### src/rtl/rx_block_assembler.sv
// rtl/rx_block_assembler.sv - receive-path byte-to-block assembler with valid/ready output
// Optional inter-byte timeout enabled by defining RX_TIMEOUT_EN.
module rx_block_assembler #(
  parameter int NUM_BYTES      = 16,
  parameter int TIMEOUT_CYCLES = 1000000,
  parameter int CNT_W          = 5
) (
  input  logic                   clk,
  input  logic                   reset,
  input  logic [7:0]             rx_data,
  input  logic                   rx_valid,
  input  logic                   rx_error,
  output logic [8*NUM_BYTES-1:0] block_out,
  output logic                   block_valid,
  input  logic                   block_ready,
  output logic [CNT_W-1:0]       byte_count,
  output logic                   busy,
  input  logic                   clr_err,
  output logic                   overrun,
  output logic                   timeout_err,
  output logic                   frame_err
);

  localparam int BW = 8 * NUM_BYTES;

  // Parameter sanity: byte_count must hold NUM_BYTES, the shift needs at least two bytes.
  if (NUM_BYTES < 2 || NUM_BYTES >= (1 << CNT_W) || TIMEOUT_CYCLES < 2) begin : g_bad_param
    $error("rx_block_assembler: unsupported parameter combination");
  end

  typedef enum logic [1:0] {IDLE, COLLECT, FULL} state_t;

  state_t           state_q;
  logic [BW-1:0]    block_q;
  logic             valid_q;
  logic [CNT_W-1:0] count_q;
  logic             overrun_q;
  logic             frame_q;

  logic [BW-1:0]    block_d;
  logic [CNT_W-1:0] count_d;
  logic             fills_d;
  logic             accept_ok;
  logic             handshake;
  logic             timeout_hit;

  // Next shift value and byte count for a byte accepted this cycle; a byte taken
  // outside COLLECT always starts a new block.
  always_comb begin
    block_d   = {block_q[BW-9:0], rx_data};
    count_d   = (state_q == COLLECT) ? count_q + 1'b1 : CNT_W'(1);
    fills_d   = (count_d == CNT_W'(NUM_BYTES));
    accept_ok = rx_valid && !rx_error;
    handshake = valid_q && block_ready;
  end

`ifdef RX_TIMEOUT_EN
  localparam int TO_W = $clog2(TIMEOUT_CYCLES);

  logic [TO_W-1:0] tmo_q;
  logic            tmo_err_q;

  // A framing error in the same cycle takes precedence over the timeout.
  assign timeout_hit = (state_q == COLLECT) && !rx_valid && !rx_error &&
                       (tmo_q == TO_W'(TIMEOUT_CYCLES - 1));

  // Inter-byte idle counter; runs only while a partial block is pending.
  always_ff @(posedge clk) begin
    if (reset || state_q != COLLECT || rx_valid || timeout_hit) begin
      tmo_q <= '0;
    end else begin
      tmo_q <= tmo_q + 1'b1;
    end
  end

  // Sticky timeout flag; a set in the same cycle as clr_err wins.
  always_ff @(posedge clk) begin
    if (reset) begin
      tmo_err_q <= 1'b0;
    end else if (timeout_hit) begin
      tmo_err_q <= 1'b1;
    end else if (clr_err) begin
      tmo_err_q <= 1'b0;
    end
  end

  assign timeout_err = tmo_err_q;
`else
  assign timeout_hit = 1'b0;
  assign timeout_err = 1'b0;
`endif

  // Block FSM: shift storage, handshake, and the overrun/frame sticky flags.
  // Clears are issued first so that a later set in the same cycle overrides them.
  always_ff @(posedge clk) begin
    if (reset) begin
      state_q   <= IDLE;
      block_q   <= '0;
      valid_q   <= 1'b0;
      count_q   <= '0;
      overrun_q <= 1'b0;
      frame_q   <= 1'b0;
    end else begin
      if (clr_err) begin
        overrun_q <= 1'b0;
        frame_q   <= 1'b0;
      end
      case (state_q)
        IDLE: begin
          if (rx_error) begin
            frame_q <= 1'b1;
          end else if (rx_valid) begin
            block_q <= block_d;
            count_q <= count_d;
            state_q <= fills_d ? FULL : COLLECT;
            valid_q <= fills_d;
          end
        end
        COLLECT: begin
          if (rx_error) begin
            count_q <= '0;
            frame_q <= 1'b1;
            state_q <= IDLE;
          end else if (rx_valid) begin
            block_q <= block_d;
            count_q <= count_d;
            if (fills_d) begin
              state_q <= FULL;
              valid_q <= 1'b1;
            end
          end else if (timeout_hit) begin
            count_q <= '0;
            state_q <= IDLE;
          end
        end
        FULL: begin
          if (handshake) begin
            valid_q <= 1'b0;
            if (accept_ok) begin
              block_q <= block_d;
              count_q <= count_d;
              state_q <= COLLECT;
            end else begin
              count_q <= '0;
              state_q <= IDLE;
              if (rx_error) frame_q <= 1'b1;
            end
          end else if (rx_valid) begin
            overrun_q <= 1'b1;
          end
        end
        default: begin
          state_q <= IDLE;
          count_q <= '0;
          valid_q <= 1'b0;
        end
      endcase
    end
  end

  assign block_out   = block_q;
  assign block_valid = valid_q;
  assign byte_count  = count_q;
  assign busy        = (state_q != IDLE);
  assign overrun     = overrun_q;
  assign frame_err   = frame_q;

endmodule

### config.mk
export PLATFORM = ihp-sg13g2
export DESIGN_NAME = rx_block_assembler
export DESIGN_NICKNAME = d
export VERILOG_FILES = /design/src/rtl/rx_block_assembler.sv
export SDC_FILE = /design/constraint.sdc
export NUM_CORES = 1
export LEC_CHECK = 0
export ABC_AREA = 1
export ABC_CLOCK_PERIOD_IN_PS = 3000
export BUFFER_PORTS_ARGS = -buffer_cell sg13g2_buf_2
export CAP_MARGIN = 20
export CORE_MARGIN = 17
export CORE_UTILIZATION = 39
export DETAILED_ROUTE_END_ITERATION = 8
export PLACE_DENSITY = 0.64
export SLEW_MARGIN = 20
export SYNTH_ARGS = -nofsm -noshare
export SYNTH_HDL_FRONTEND = slang
export SYNTH_SLANG_ARGS = --single-unit
### constraint.sdc
create_clock -name clk -period 3 [get_ports clk]
set_clock_uncertainty 0.15 [all_clocks]
set_input_delay 0.15 -clock clk [delete_from_list [all_inputs] [get_ports clk]]
set_output_delay 0.15 -clock clk [all_outputs]
set_load 0.005 [all_outputs]
==> summary.txt, run 1 <==
Outcome - finished, violations left
Failing checks - max-fanout violations
DRT iter0 DRCs - 204
Synth cell types - 22
Most numerous cell on the critical path - buf_1
Leak - 905 nW
Max incr delay on CP - 0.35 ns
Max-fanout violation count - 1
CP endpoint kind - register
Final net count - 1,032
Min cycle time layout - 1.75 ns
Total Routing Usage GR - 0.0721
I/O pin count - 152
Antenna cell count - 0
Worst EP required - 3.09 ns
Seq/Total Area, Yosys - 0.607
Final Max Tran Viols - 0
Max H-tree Level - 5
Final hold vios - 0
Deepest clock path buffer count - 3
Final setup fails - 0
Final HPWL DP - 16,900 µm
Max Clk Rate - 572 MHz
Final period utilization - 0.583
Seq cells post-synth - 138
Crit path max-delay cell type - dlygate4sd3_1
Synth top area share - 0.607
Area Growth Syn to Fin - 34.9%
CTS sink count - 138
CP delay by family, top - buffers and inverters
Port buffer count - 150
Worst EP arrival - 1.84 ns
Max-Cap Viols - 0
Core box area - 0.0280 mm²
Total Power - 0.00587 W
WP buf/inv - 7
Vias in the first global route - 5,208
Metal3 wire len - 9610 µm
RSZ-0062 raised after global routing - no
Gate Count Post-Synth - 648
Post-route ant nets - 0
Die H - 203 µm
Metal2 wire length - 12,300 µm
Largest cells by area after synthesis - dfrbpq_1, a21oi_1, o21ai_1
Die W - 203 µm
Final GP Congestion - 0.519
DRT Wirelength - 22,000 µm
Global-route wire length before repair - 34,200 µm
Dpl cell area - 0.0133 mm²
PD cells - 391 mW/mm²
Worst hold path depth - 6
Setup CP Type - in -> reg
DRC viols - 0
Final hold slack - 0.0923 ns
Mapped Area - 0.0111 mm²
Reg2reg path depth - 9
Avg Inst Size Synth - 17.2 µm²
Initial antenna violation count - 0
Via count - 5,017
Final instance area - 0.0150 mm²
Post-route insts no fill - 1,026
Metal4 WL post-DR - 99 µm
Root buffer cell - buf_8
GRT overflow - 0
First-pass DRT Iterations - 4
Post-CTS setup buffers - 0
Worst Setup Start Kind - input port
CTS tree - built
Min-delay worst type - in -> reg
VDD IR max - 3.70 mV
Worst path cell trace - dlygate4sd3_1 -> buf_2 -> inv_4 -> nor2_1 -> nand2_1 -> buf_2 -> buf_1 -> buf_1 -> buf_1 -> o21ai_1 -> a21oi_1
Largest area contributor in the netlist - dfrbpq_1
DR vias/cell - 4.89
Worst-Margin Slew - 0.248 ns
CP Max Fanout - 8
Most frequent cells in the layout - buf_2, inv_1, a21oi_1
Initial Util - 0.397
R2r setup slk - 1.27 ns
Avg WL per Cell - 21.4 µm
Pin count of the biggest net entering global routing - 17
Share of layout cells above drive strength 1 - 0.203
Number of CTS-inserted buffers - 49
Commonest non-fill, non-tap cell in the layout - buf_2
Die area - 0.0412 mm²
Resized Gates After CTS - 0
Row Count - 44
Worst path depth - 11
Placed cell count - 954
TAP cells - 0
Slew headroom - 0.901
Hold_buf cts - 13
Clock transition at the registers of the reported paths - 0.02 ns
YS warnings - 1
Setup TNS Final - 0 ns
Worst skew pair latency - 0.37 ns
-- final timing paths --
check | from | to
max reg2reg | block_valid | block_out[2]
min reg2reg | block_out[122] | block_out[122]
max | rx_valid | block_out[2]
min | block_ready | byte_count[2]
-- Yosys cell counts (all sizes together) --
library cell,n
a21oi,139
inv,143
o21ai,136
nor2b,3
nand3b,1
nor3,3
nand2,18
tielo,1
tiehi,1
nand3,4
nor4,1
nor2,12
dfrbpq,138
buf,46
a22oi,2
-- flip-flops by register name, indices dropped and copies added, names as in the netlist --
name / count
block_out: 128
frame_err: 1
block_valid: 1
state_q: 2
byte_count: 5
overrun: 1
-- metrics by stage --
stage / worst slack [ns] / util
after floorplan: 1.94 / -
after global placement: 1.32 / 0.473
after detailed placement: 1.26 / 0.473
after CTS: 1.25 / 0.536
after global routing: 1.10 / 0.536
final: 1.25 / 0.536
-- cell families (layout without fill, tap and decap cells) --
kind of cell / count (synthesis) / count (layout) / share of synthesized area
flops: 138 / 138 / 0.607
buf+inv: 189 / 430 / 0.135
simple gates: 42 / 42 / 0.0308
other cells: 2 / 139 / 0.00130
compound gates: 277 / 277 / 0.226
-- power by group --
| group | internal (W) | switching [W] |
|---|---|---|
| registers | 0.00282 | 0.000133 |
| clock network | 0.00159 | 0.000664 |
| logic | 0.000280 | 0.000385 |
| total | 0.00469 | 0.00118 |
-- layout make-up --
type                            count  area (µm²)
Clock buffer                       49        1500
Clock inverter                     10        54.4
Fill cell                        1580       13000
Inverter                          143         789
Multi-Input combinational cell    319        2860
Sequential cell                   138        6760
Tie cell                          139        1010
Timing Repair Buffer              228        2050
-- worst min-delay path: cells and delay by family --
kind | cells | cell delay, ns
and+or+nand+nor | 3 | 0.16
AOI/OAI and AO/OA | 2 | 0.20
buffers and inverters | 1 | 0.06
-- layer usage --
metal,vias up,share of wire,GRT usage
Metal1,2809,-,-
Metal2,2176,0.56,0.181
Metal3,32,0.44,0.115
Metal4,0,0.0045,0
Metal5,-,0,0
Power figures use the tool's default switching activity.
==> run 2, diff against run 1 <==
- ABC_CLOCK_PERIOD_IN_PS: 3000 -> 1600
- PLACE_DENSITY: 0.64 -> 0.66
- clock period: 3 -> 1.6 ns (I/O delays scaled with it)
==> summary.txt, run 2 (same netlist as run 1, synthesis figures left out) <==
Post-CTS setup buffers - 0 (unchanged)
CTS sink count - 138 (unchanged)
Final GP Congestion - 0.529 (+1.8%)
VDD IR max - 7.74 mV (+110%)
TAP cells - 0 (unchanged)
Commonest non-fill, non-tap cell in the layout - buf_2
Switching Share - 0.202 (+0.000612)
Number of CTS-inserted buffers - 49 (unchanged)
Root buffer cell - buf_8
Row Count - 44 (unchanged)
Final instance area - 0.0152 mm² (+0.91%)
Vias in the first global route - 5,194 (-0.27%)
Slack of the critical path - 0.159 ns (-1.09 ns)
Reg2reg start - block_valid
Core box area - 0.0280 mm² (unchanged)
Worst EP required - 1.69 ns (-1.40 ns)
Combinational share of power - 0.118 (+0.005)
Antenna cell count - 0 (unchanged)
Area Growth Syn to Fin - 36.2%
Min cycle time layout - 1.44 ns
I/O pin count - 152 (unchanged)
Outcome - finished, violations left
CTS tree - built
Dpl ws - 0.189 ns (-1.07 ns)
Dpl cell area - 0.0134 mm² (+0.78%)
Worst hold path depth - 6 (unchanged)
Pin count of the biggest net entering global routing - 17 (unchanged)
Final net count - 1,043 (+1.1%)
Die area - 0.0412 mm² (unchanged)
Most frequent cells in the layout - buf_2, inv_1, a21oi_1
Share of layout cells above drive strength 1 - 0.207 (+0.00460)
Final Core Density - 0.541 (+0.00486)
Setup CP Type - reg -> reg
Slew headroom - 0.899 (-0.00171)
Via count - 5,095 (+1.6%)
Deepest clock path buffer count - 3 (unchanged)
Die H - 203 µm (unchanged)
Final Max Tran Viols - 0 (unchanged)
Initial antenna violation count - 0 (unchanged)
DRT Wirelength - 22,400 µm (+1.8%)
Final HPWL DP - 17,000 µm (+0.96%)
Post-route ant nets - 0 (unchanged)
CP Launch Point - block_valid
Port buffer count - 150 (unchanged)
Final period utilization - 0.900
Worst-Margin Slew - 0.252 ns (+0.00427 ns)
Initial Util - 0.397 (unchanged)
Largest register FFs - 128 (unchanged)
Max Clk Rate - 694 MHz
Total Power - 0.0111 W (+88%)
Final hold vios - 0 (unchanged)
Avg WL per Cell - 21.6 µm (+0.73%)
Total Routing Usage GR - 0.0734 (+0.00134)
DR vias/cell - 4.91 (+0.48%)
Int Power - 0.00883 W (+88%)
First-pass DRT Iterations - 4 (unchanged)
Max-fanout violation count - 1 (unchanged)
Clock transition at the registers of the reported paths - 0.03 ns (about the same)
Worst skew pair latency - 0.37 ns (about the same)
Die W - 203 µm (unchanged)
Worst Setup Start Kind - register
Sequential share of power - 0.500 (-0.003)
RSZ-0062 raised after global routing - no
Worst EP arrival - 1.53 ns (-0.31 ns)
GRT overflow - 0 (unchanged)
Max-Cap Viols - 0 (unchanged)
Failing checks - max-fanout violations
Leak - 905 nW (about the same)
Clock power share - 0.382 (-0.002)
Min-delay worst type - in -> reg
R2r setup slk - 0.16 ns (-1.11 ns)
Global-route wire length before repair - 34,600 µm (+1.1%)
CP endpoint kind - register
DRT iter0 DRCs - 230 (+13%)
Final setup fails - 0 (unchanged)
Reg2reg path depth - 8 (-1)
Psw - 0.00223 W (+89%)
CP Max Fanout - 8 (unchanged)
Max H-tree Level - 5 (unchanged)
DRC viols - 0 (unchanged)
PD cells - 729 mW/mm² (+87%)
Hold_sp - block_ready
Setup TNS Final - 0 ns (unchanged)
==> run 2: changes by cell type in the layout (fill, tap and decap cells not counted), sizes merged <==
| cell | delta |
|---|---|
| buf | +9 |
| dlygate4sd3 | +2 |
==> run 2: power groups by stage <==
| stage | logic, W | clock network (W) | registers (W) |
|---|---|---|---|
| 2_1_floorplan | 0.000809 | 0 | 0.00550 |
| 3_3_place_gp | 0.00123 | 0 | 0.00557 |
| 3_5_place_dp | 0.00125 | 0 | 0.00558 |
| 4_1_cts | 0.00131 | 0.00428 | 0.00554 |
| 5_1_grt | 0.00146 | 0.00447 | 0.00558 |
| 6_report | 0.00130 | 0.00422 | 0.00553 |
==> run 2: per-stage QoR <==
step / hold WS (ns) / std cells
finish: 0.0346 / 1037
global route: 0.0119 / 1037
CTS: 0.00472 / 1037
detailed placement: 0.108 / 963
global placement: 0.110 / 963
floorplan: -0.0141 / 785
==> run 2: cell type report <==
type / instances / area [µm²]
Clock buffer: 49 / 1500
Inverter: 143 / 789
Timing Repair Buffer: 239 / 2180
Multi-Input combinational cell: 319 / 2860
Sequential cell: 138 / 6760
Fill cell: 1562 / 12900
Tie cell: 139 / 1010
Clock inverter: 10 / 54.4
==> run 2: worst max-delay path, stage by stage, from the launching register on <==
cell	delay [ns]
dfrbpq_1	0.20
nand2_2	0.06
o21ai_1	0.13
nand2_1	0.13
buf_2	0.15
buf_1	0.14
buf_1	0.17
o21ai_1	0.13
a21oi_1	0.05
==> run 2: repair_timing <==
item                      4_1_cts  5_1_grt
resized for setup               0        0
hold buffers                   15        0
hold endpoints to repair       23        0
==> run 2: path summary, 6_finish.rpt <==
path,end
hold reg to reg,block_out[122]
setup / recovery,block_out[16]
hold / removal,block_out[77]
setup reg to reg,block_out[16]
==> run 2: layer usage <==
layer	track usage	routed length, µm	part of all wire	up-vias
Metal1	-	-	-	2844
Metal3	0.114	9630	0.43	61
Metal5	0	0	0	-
Metal2	0.188	12500	0.56	2190
Metal4	0	211	0.0094	0
==> run 3, diff against run 2 <==
--- a/config.mk
+++ b/config.mk
@@ -6,5 +6,5 @@
 export NUM_CORES = 1
 export LEC_CHECK = 0
-export ABC_AREA = 1
+export ABC_AREA = 0
 export ABC_CLOCK_PERIOD_IN_PS = 1600
 export BUFFER_PORTS_ARGS = -buffer_cell sg13g2_buf_2
@@ -13,5 +13,5 @@
 export CORE_UTILIZATION = 39
 export DETAILED_ROUTE_END_ITERATION = 8
-export PLACE_DENSITY = 0.66
+export PLACE_DENSITY = 0.65
 export SLEW_MARGIN = 20
 export SYNTH_ARGS = -nofsm -noshare
==> constraint.sdc (replaced) <==
create_clock -name clk -period 1.6 [get_ports clk]
set_clock_uncertainty 0.15 [all_clocks]
set_input_delay 0.24 -clock clk [delete_from_list [all_inputs] [get_ports clk]]
set_output_delay 0.24 -clock clk [all_outputs]
set_load 0.005 [all_outputs]
==> summary.txt, run 3 <==
Core box area - 0.0318 mm² (+14%)
Endpoint, Worst Hold - state_q[0]
I/O pin count - 152 (unchanged)
Row Count - 47 (+6.8%)
Worst Setup Start Kind - input port
Commonest cells post-synth - nand2_1, dfrbpq_1, a21oi_2, nand2_2, a21oi_1
Metal3 wire len - 10,700 µm (+12%)
Vias in the first global route - 5,437 (+4.7%)
Largest cells by area after synthesis - dfrbpq_1, a21oi_2, nand2_2
Worst hold path depth - 4 (-2)
Post-synth top flop - dfrbpq_1
CP Max Fanout - 8 (unchanged)
Gate Count Post-Synth - 635 (-2.0%)
Setup TNS Final - 0 ns (unchanged)
CTS sink count - 138 (unchanged)
Final Core Density - 0.511 (-0.0300)
Die W - 214 µm (+5.3%)
Seq cells post-synth - 138 (unchanged)
Worst-Margin Slew - 0.257 ns (+0.00535 ns)
Post-CTS setup buffers - 0 (unchanged)
Final GP Congestion - 0.509 (-3.7%)
Most frequent cell after synthesis - nand2_1
Reg2reg start - block_valid
Worst EP arrival - 1.60 ns (+0.07 ns)
GRT overflow - 0 (unchanged)
Antenna cell count - 0 (unchanged)
Synth cell types - 30 (+36%)
Number of CTS-inserted buffers - 49 (unchanged)
Port buffer count - 150 (unchanged)
Avg WL per Cell - 23.6 µm (+9.5%)
Min cycle time layout - 1.51 ns (+0.0704 ns)
Largest area contributor in the netlist - dfrbpq_1
PD cells - 568 mW/mm² (-22%)
DR vias/cell - 4.88 (-0.68%)
WP buf/inv - 4 (+1)
Max-fanout violation count - 1 (unchanged)
Outcome - finished, violations left
YS warnings - 1 (unchanged)
Worst EP required - 1.69 ns (about the same)
Area Growth Syn to Fin - 29.2%
Crit path max-delay cell type - dlygate4sd3_1
Final period utilization - 0.944 (+0.0440)
Synth top area share - 0.537 (-0.0699)
Metal4 WL post-DR - 168 µm (-20%)
Max H-tree Level - 5 (unchanged)
DRT iter0 DRCs - 166 (-28%)
Final hold vios - 0 (unchanged)
CTS tree - built
Slack of the critical path - 0.0889 ns (-0.0704 ns)
Initial Util - 0.396 (-0.00173)
Final Max Tran Viols - 0 (unchanged)
Most numerous cell on the critical path - a21oi_2
Seq/Total Area, Yosys - 0.537 (-0.0699)
Via count - 4,997 (-1.9%)
Die area - 0.0456 mm² (+11%)
DRC viols - 0 (unchanged)
Root buffer cell - buf_8
Failing checks - max-fanout violations
CP delay by family, top - buffers and inverters
# fillers - 1,810 (+16%)
Most frequent cells in the layout - buf_2, nand2_1, dfrbpq_1, tiehi, a21oi_2
Reg2reg path depth - 6 (-2)
R2r setup slk - 0.15 ns (about the same)
Hold_sp - rx_valid
TAP cells - 0 (unchanged)
Largest register FFs - 128 (unchanged)
Post-route ant nets - 0 (unchanged)
Avg Inst Size Synth - 19.8 µm² (+15%)
Initial antenna violation count - 0 (unchanged)
Share of layout cells above drive strength 1 - 0.439 (+0.232)
First-pass DRT Iterations - 4 (unchanged)
CP endpoint kind - register
Clock transition at the registers of the reported paths - 0.02 ns (about the same)
Setup CP Type - in -> reg
Leak - 1080 nW (+19%)
Final net count - 1,030 (-1.2%)
Die H - 214 µm (+5.3%)
Global-route wire length before repair - 37,400 µm (+8.1%)
Reg-to-Reg End - block_out[51]
Max Clk Rate - 662 MHz (-4.7%)
Max-Cap Viols - 0 (unchanged)
Final HPWL DP - 18,900 µm (+11%)
Worst path cell trace - dlygate4sd3_1 -> buf_2 -> nand3b_1 -> a21oi_2 -> buf_8 -> buf_1 -> nand2_1 -> a21oi_2
Final setup fails - 0 (unchanged)
Max incr delay on CP - 0.35 ns (+0.15 ns)
Worst skew pair latency - 0.37 ns (about the same)
VDD IR max - 13.0 mV (+67%)
DRT Wirelength - 24,200 µm (+8.1%)
Commonest non-fill, non-tap cell in the layout - buf_2
Pin count of the biggest net entering global routing - 17 (unchanged)
Dpl ws - 0.0689 ns (-0.120 ns)
Mapped Area - 0.0126 mm² (+13%)
Metal2 wire length - 13,300 µm (+6.0%)
Deepest clock path buffer count - 3 (unchanged)
Min-delay worst type - in -> reg
Total Routing Usage GR - 0.0714 (-0.00208)
Slew headroom - 0.897 (-0.00213)
-- run 3: cells by family after synthesis --
family	share of synthesized area
other	0.00115
buffers and inverters	0.0976
flip-flops	0.537
AO/OA/AOI/OAI	0.160
multiplexers	0.00144
AND/OR/NAND/NOR	0.203
-- run 3: what timing repair did --
| action | in CTS | in global routing |
|---|---|---|
| hold buffers | 14 | 0 |
| setup endpoints to repair | 0 | 11 |
| hold endpoints to repair | 16 | 0 |
| resized for setup | 0 | 1 |
-- run 3: layer usage --
layer   GRT usage  part of all wire  vias up
Metal2      0.175              0.55     2140
Metal1          -                 -     2827
Metal3      0.116              0.44       30
Metal5          0                 0        -
Metal4          0            0.0069        0
-- run 3: worst max-delay path by stage --
stage	slack, ns	to	start	cells past startpoint
6_report	0.09	block_out[51]	block_ready	8
5_1_grt	-0.007	block_out[16]	block_ready	8
4_1_cts	0.08	block_out[117]	block_ready	8
3_5_place_dp	0.07	block_out[51]	block_ready	7
3_3_place_gp	0.10	block_out[51]	block_ready	7
2_1_floorplan	0.41	block_out[0]	state_q[0]	8
-- run 3: where the power goes --
group          switching (W)  internal [W]  total [W]
Sequential         0.0000128       0.00470    0.00471
Combinational       0.000204      0.000103   0.000307
Clock                0.00124       0.00298    0.00421
-- run 3: layout make-up --
| class | count | area, µm² | area share |
|---|---|---|---|
| multi-input cells | 439 | 4580 | 0.282 |
| inverters | 7 | 38.1 | 0.00234 |
| flip-flops and latches | 138 | 6760 | 0.416 |
| repair buffers | 242 | 2310 | 0.142 |
| tie cells | 139 | 1010 | 0.0621 |
| clock inverters | 10 | 54.4 | 0.00335 |
| clock buffers | 49 | 1500 | 0.0925 |
-- run 3: metrics by stage --
step / power (W) / hold WS [ns] / instances / area, µm²
2_1_floorplan: 0.00503 / 0.141 / 772 / 13600
3_3_place_gp: 0.00503 / 0.144 / 950 / 14500
3_5_place_dp: 0.00503 / 0.151 / 951 / 14500
4_1_cts: 0.00930 / 0.0288 / 1024 / 16300
5_1_grt: 0.00951 / 0.0519 / 1024 / 16300
6_report: 0.00923 / 0.0724 / 1024 / 16300
-- run 3: worst min-delay path, stage by stage --
cell      delay (ns)
buf_2           0.07
nand2b_1        0.09
a21oi_1         0.08
and3_1          0.08
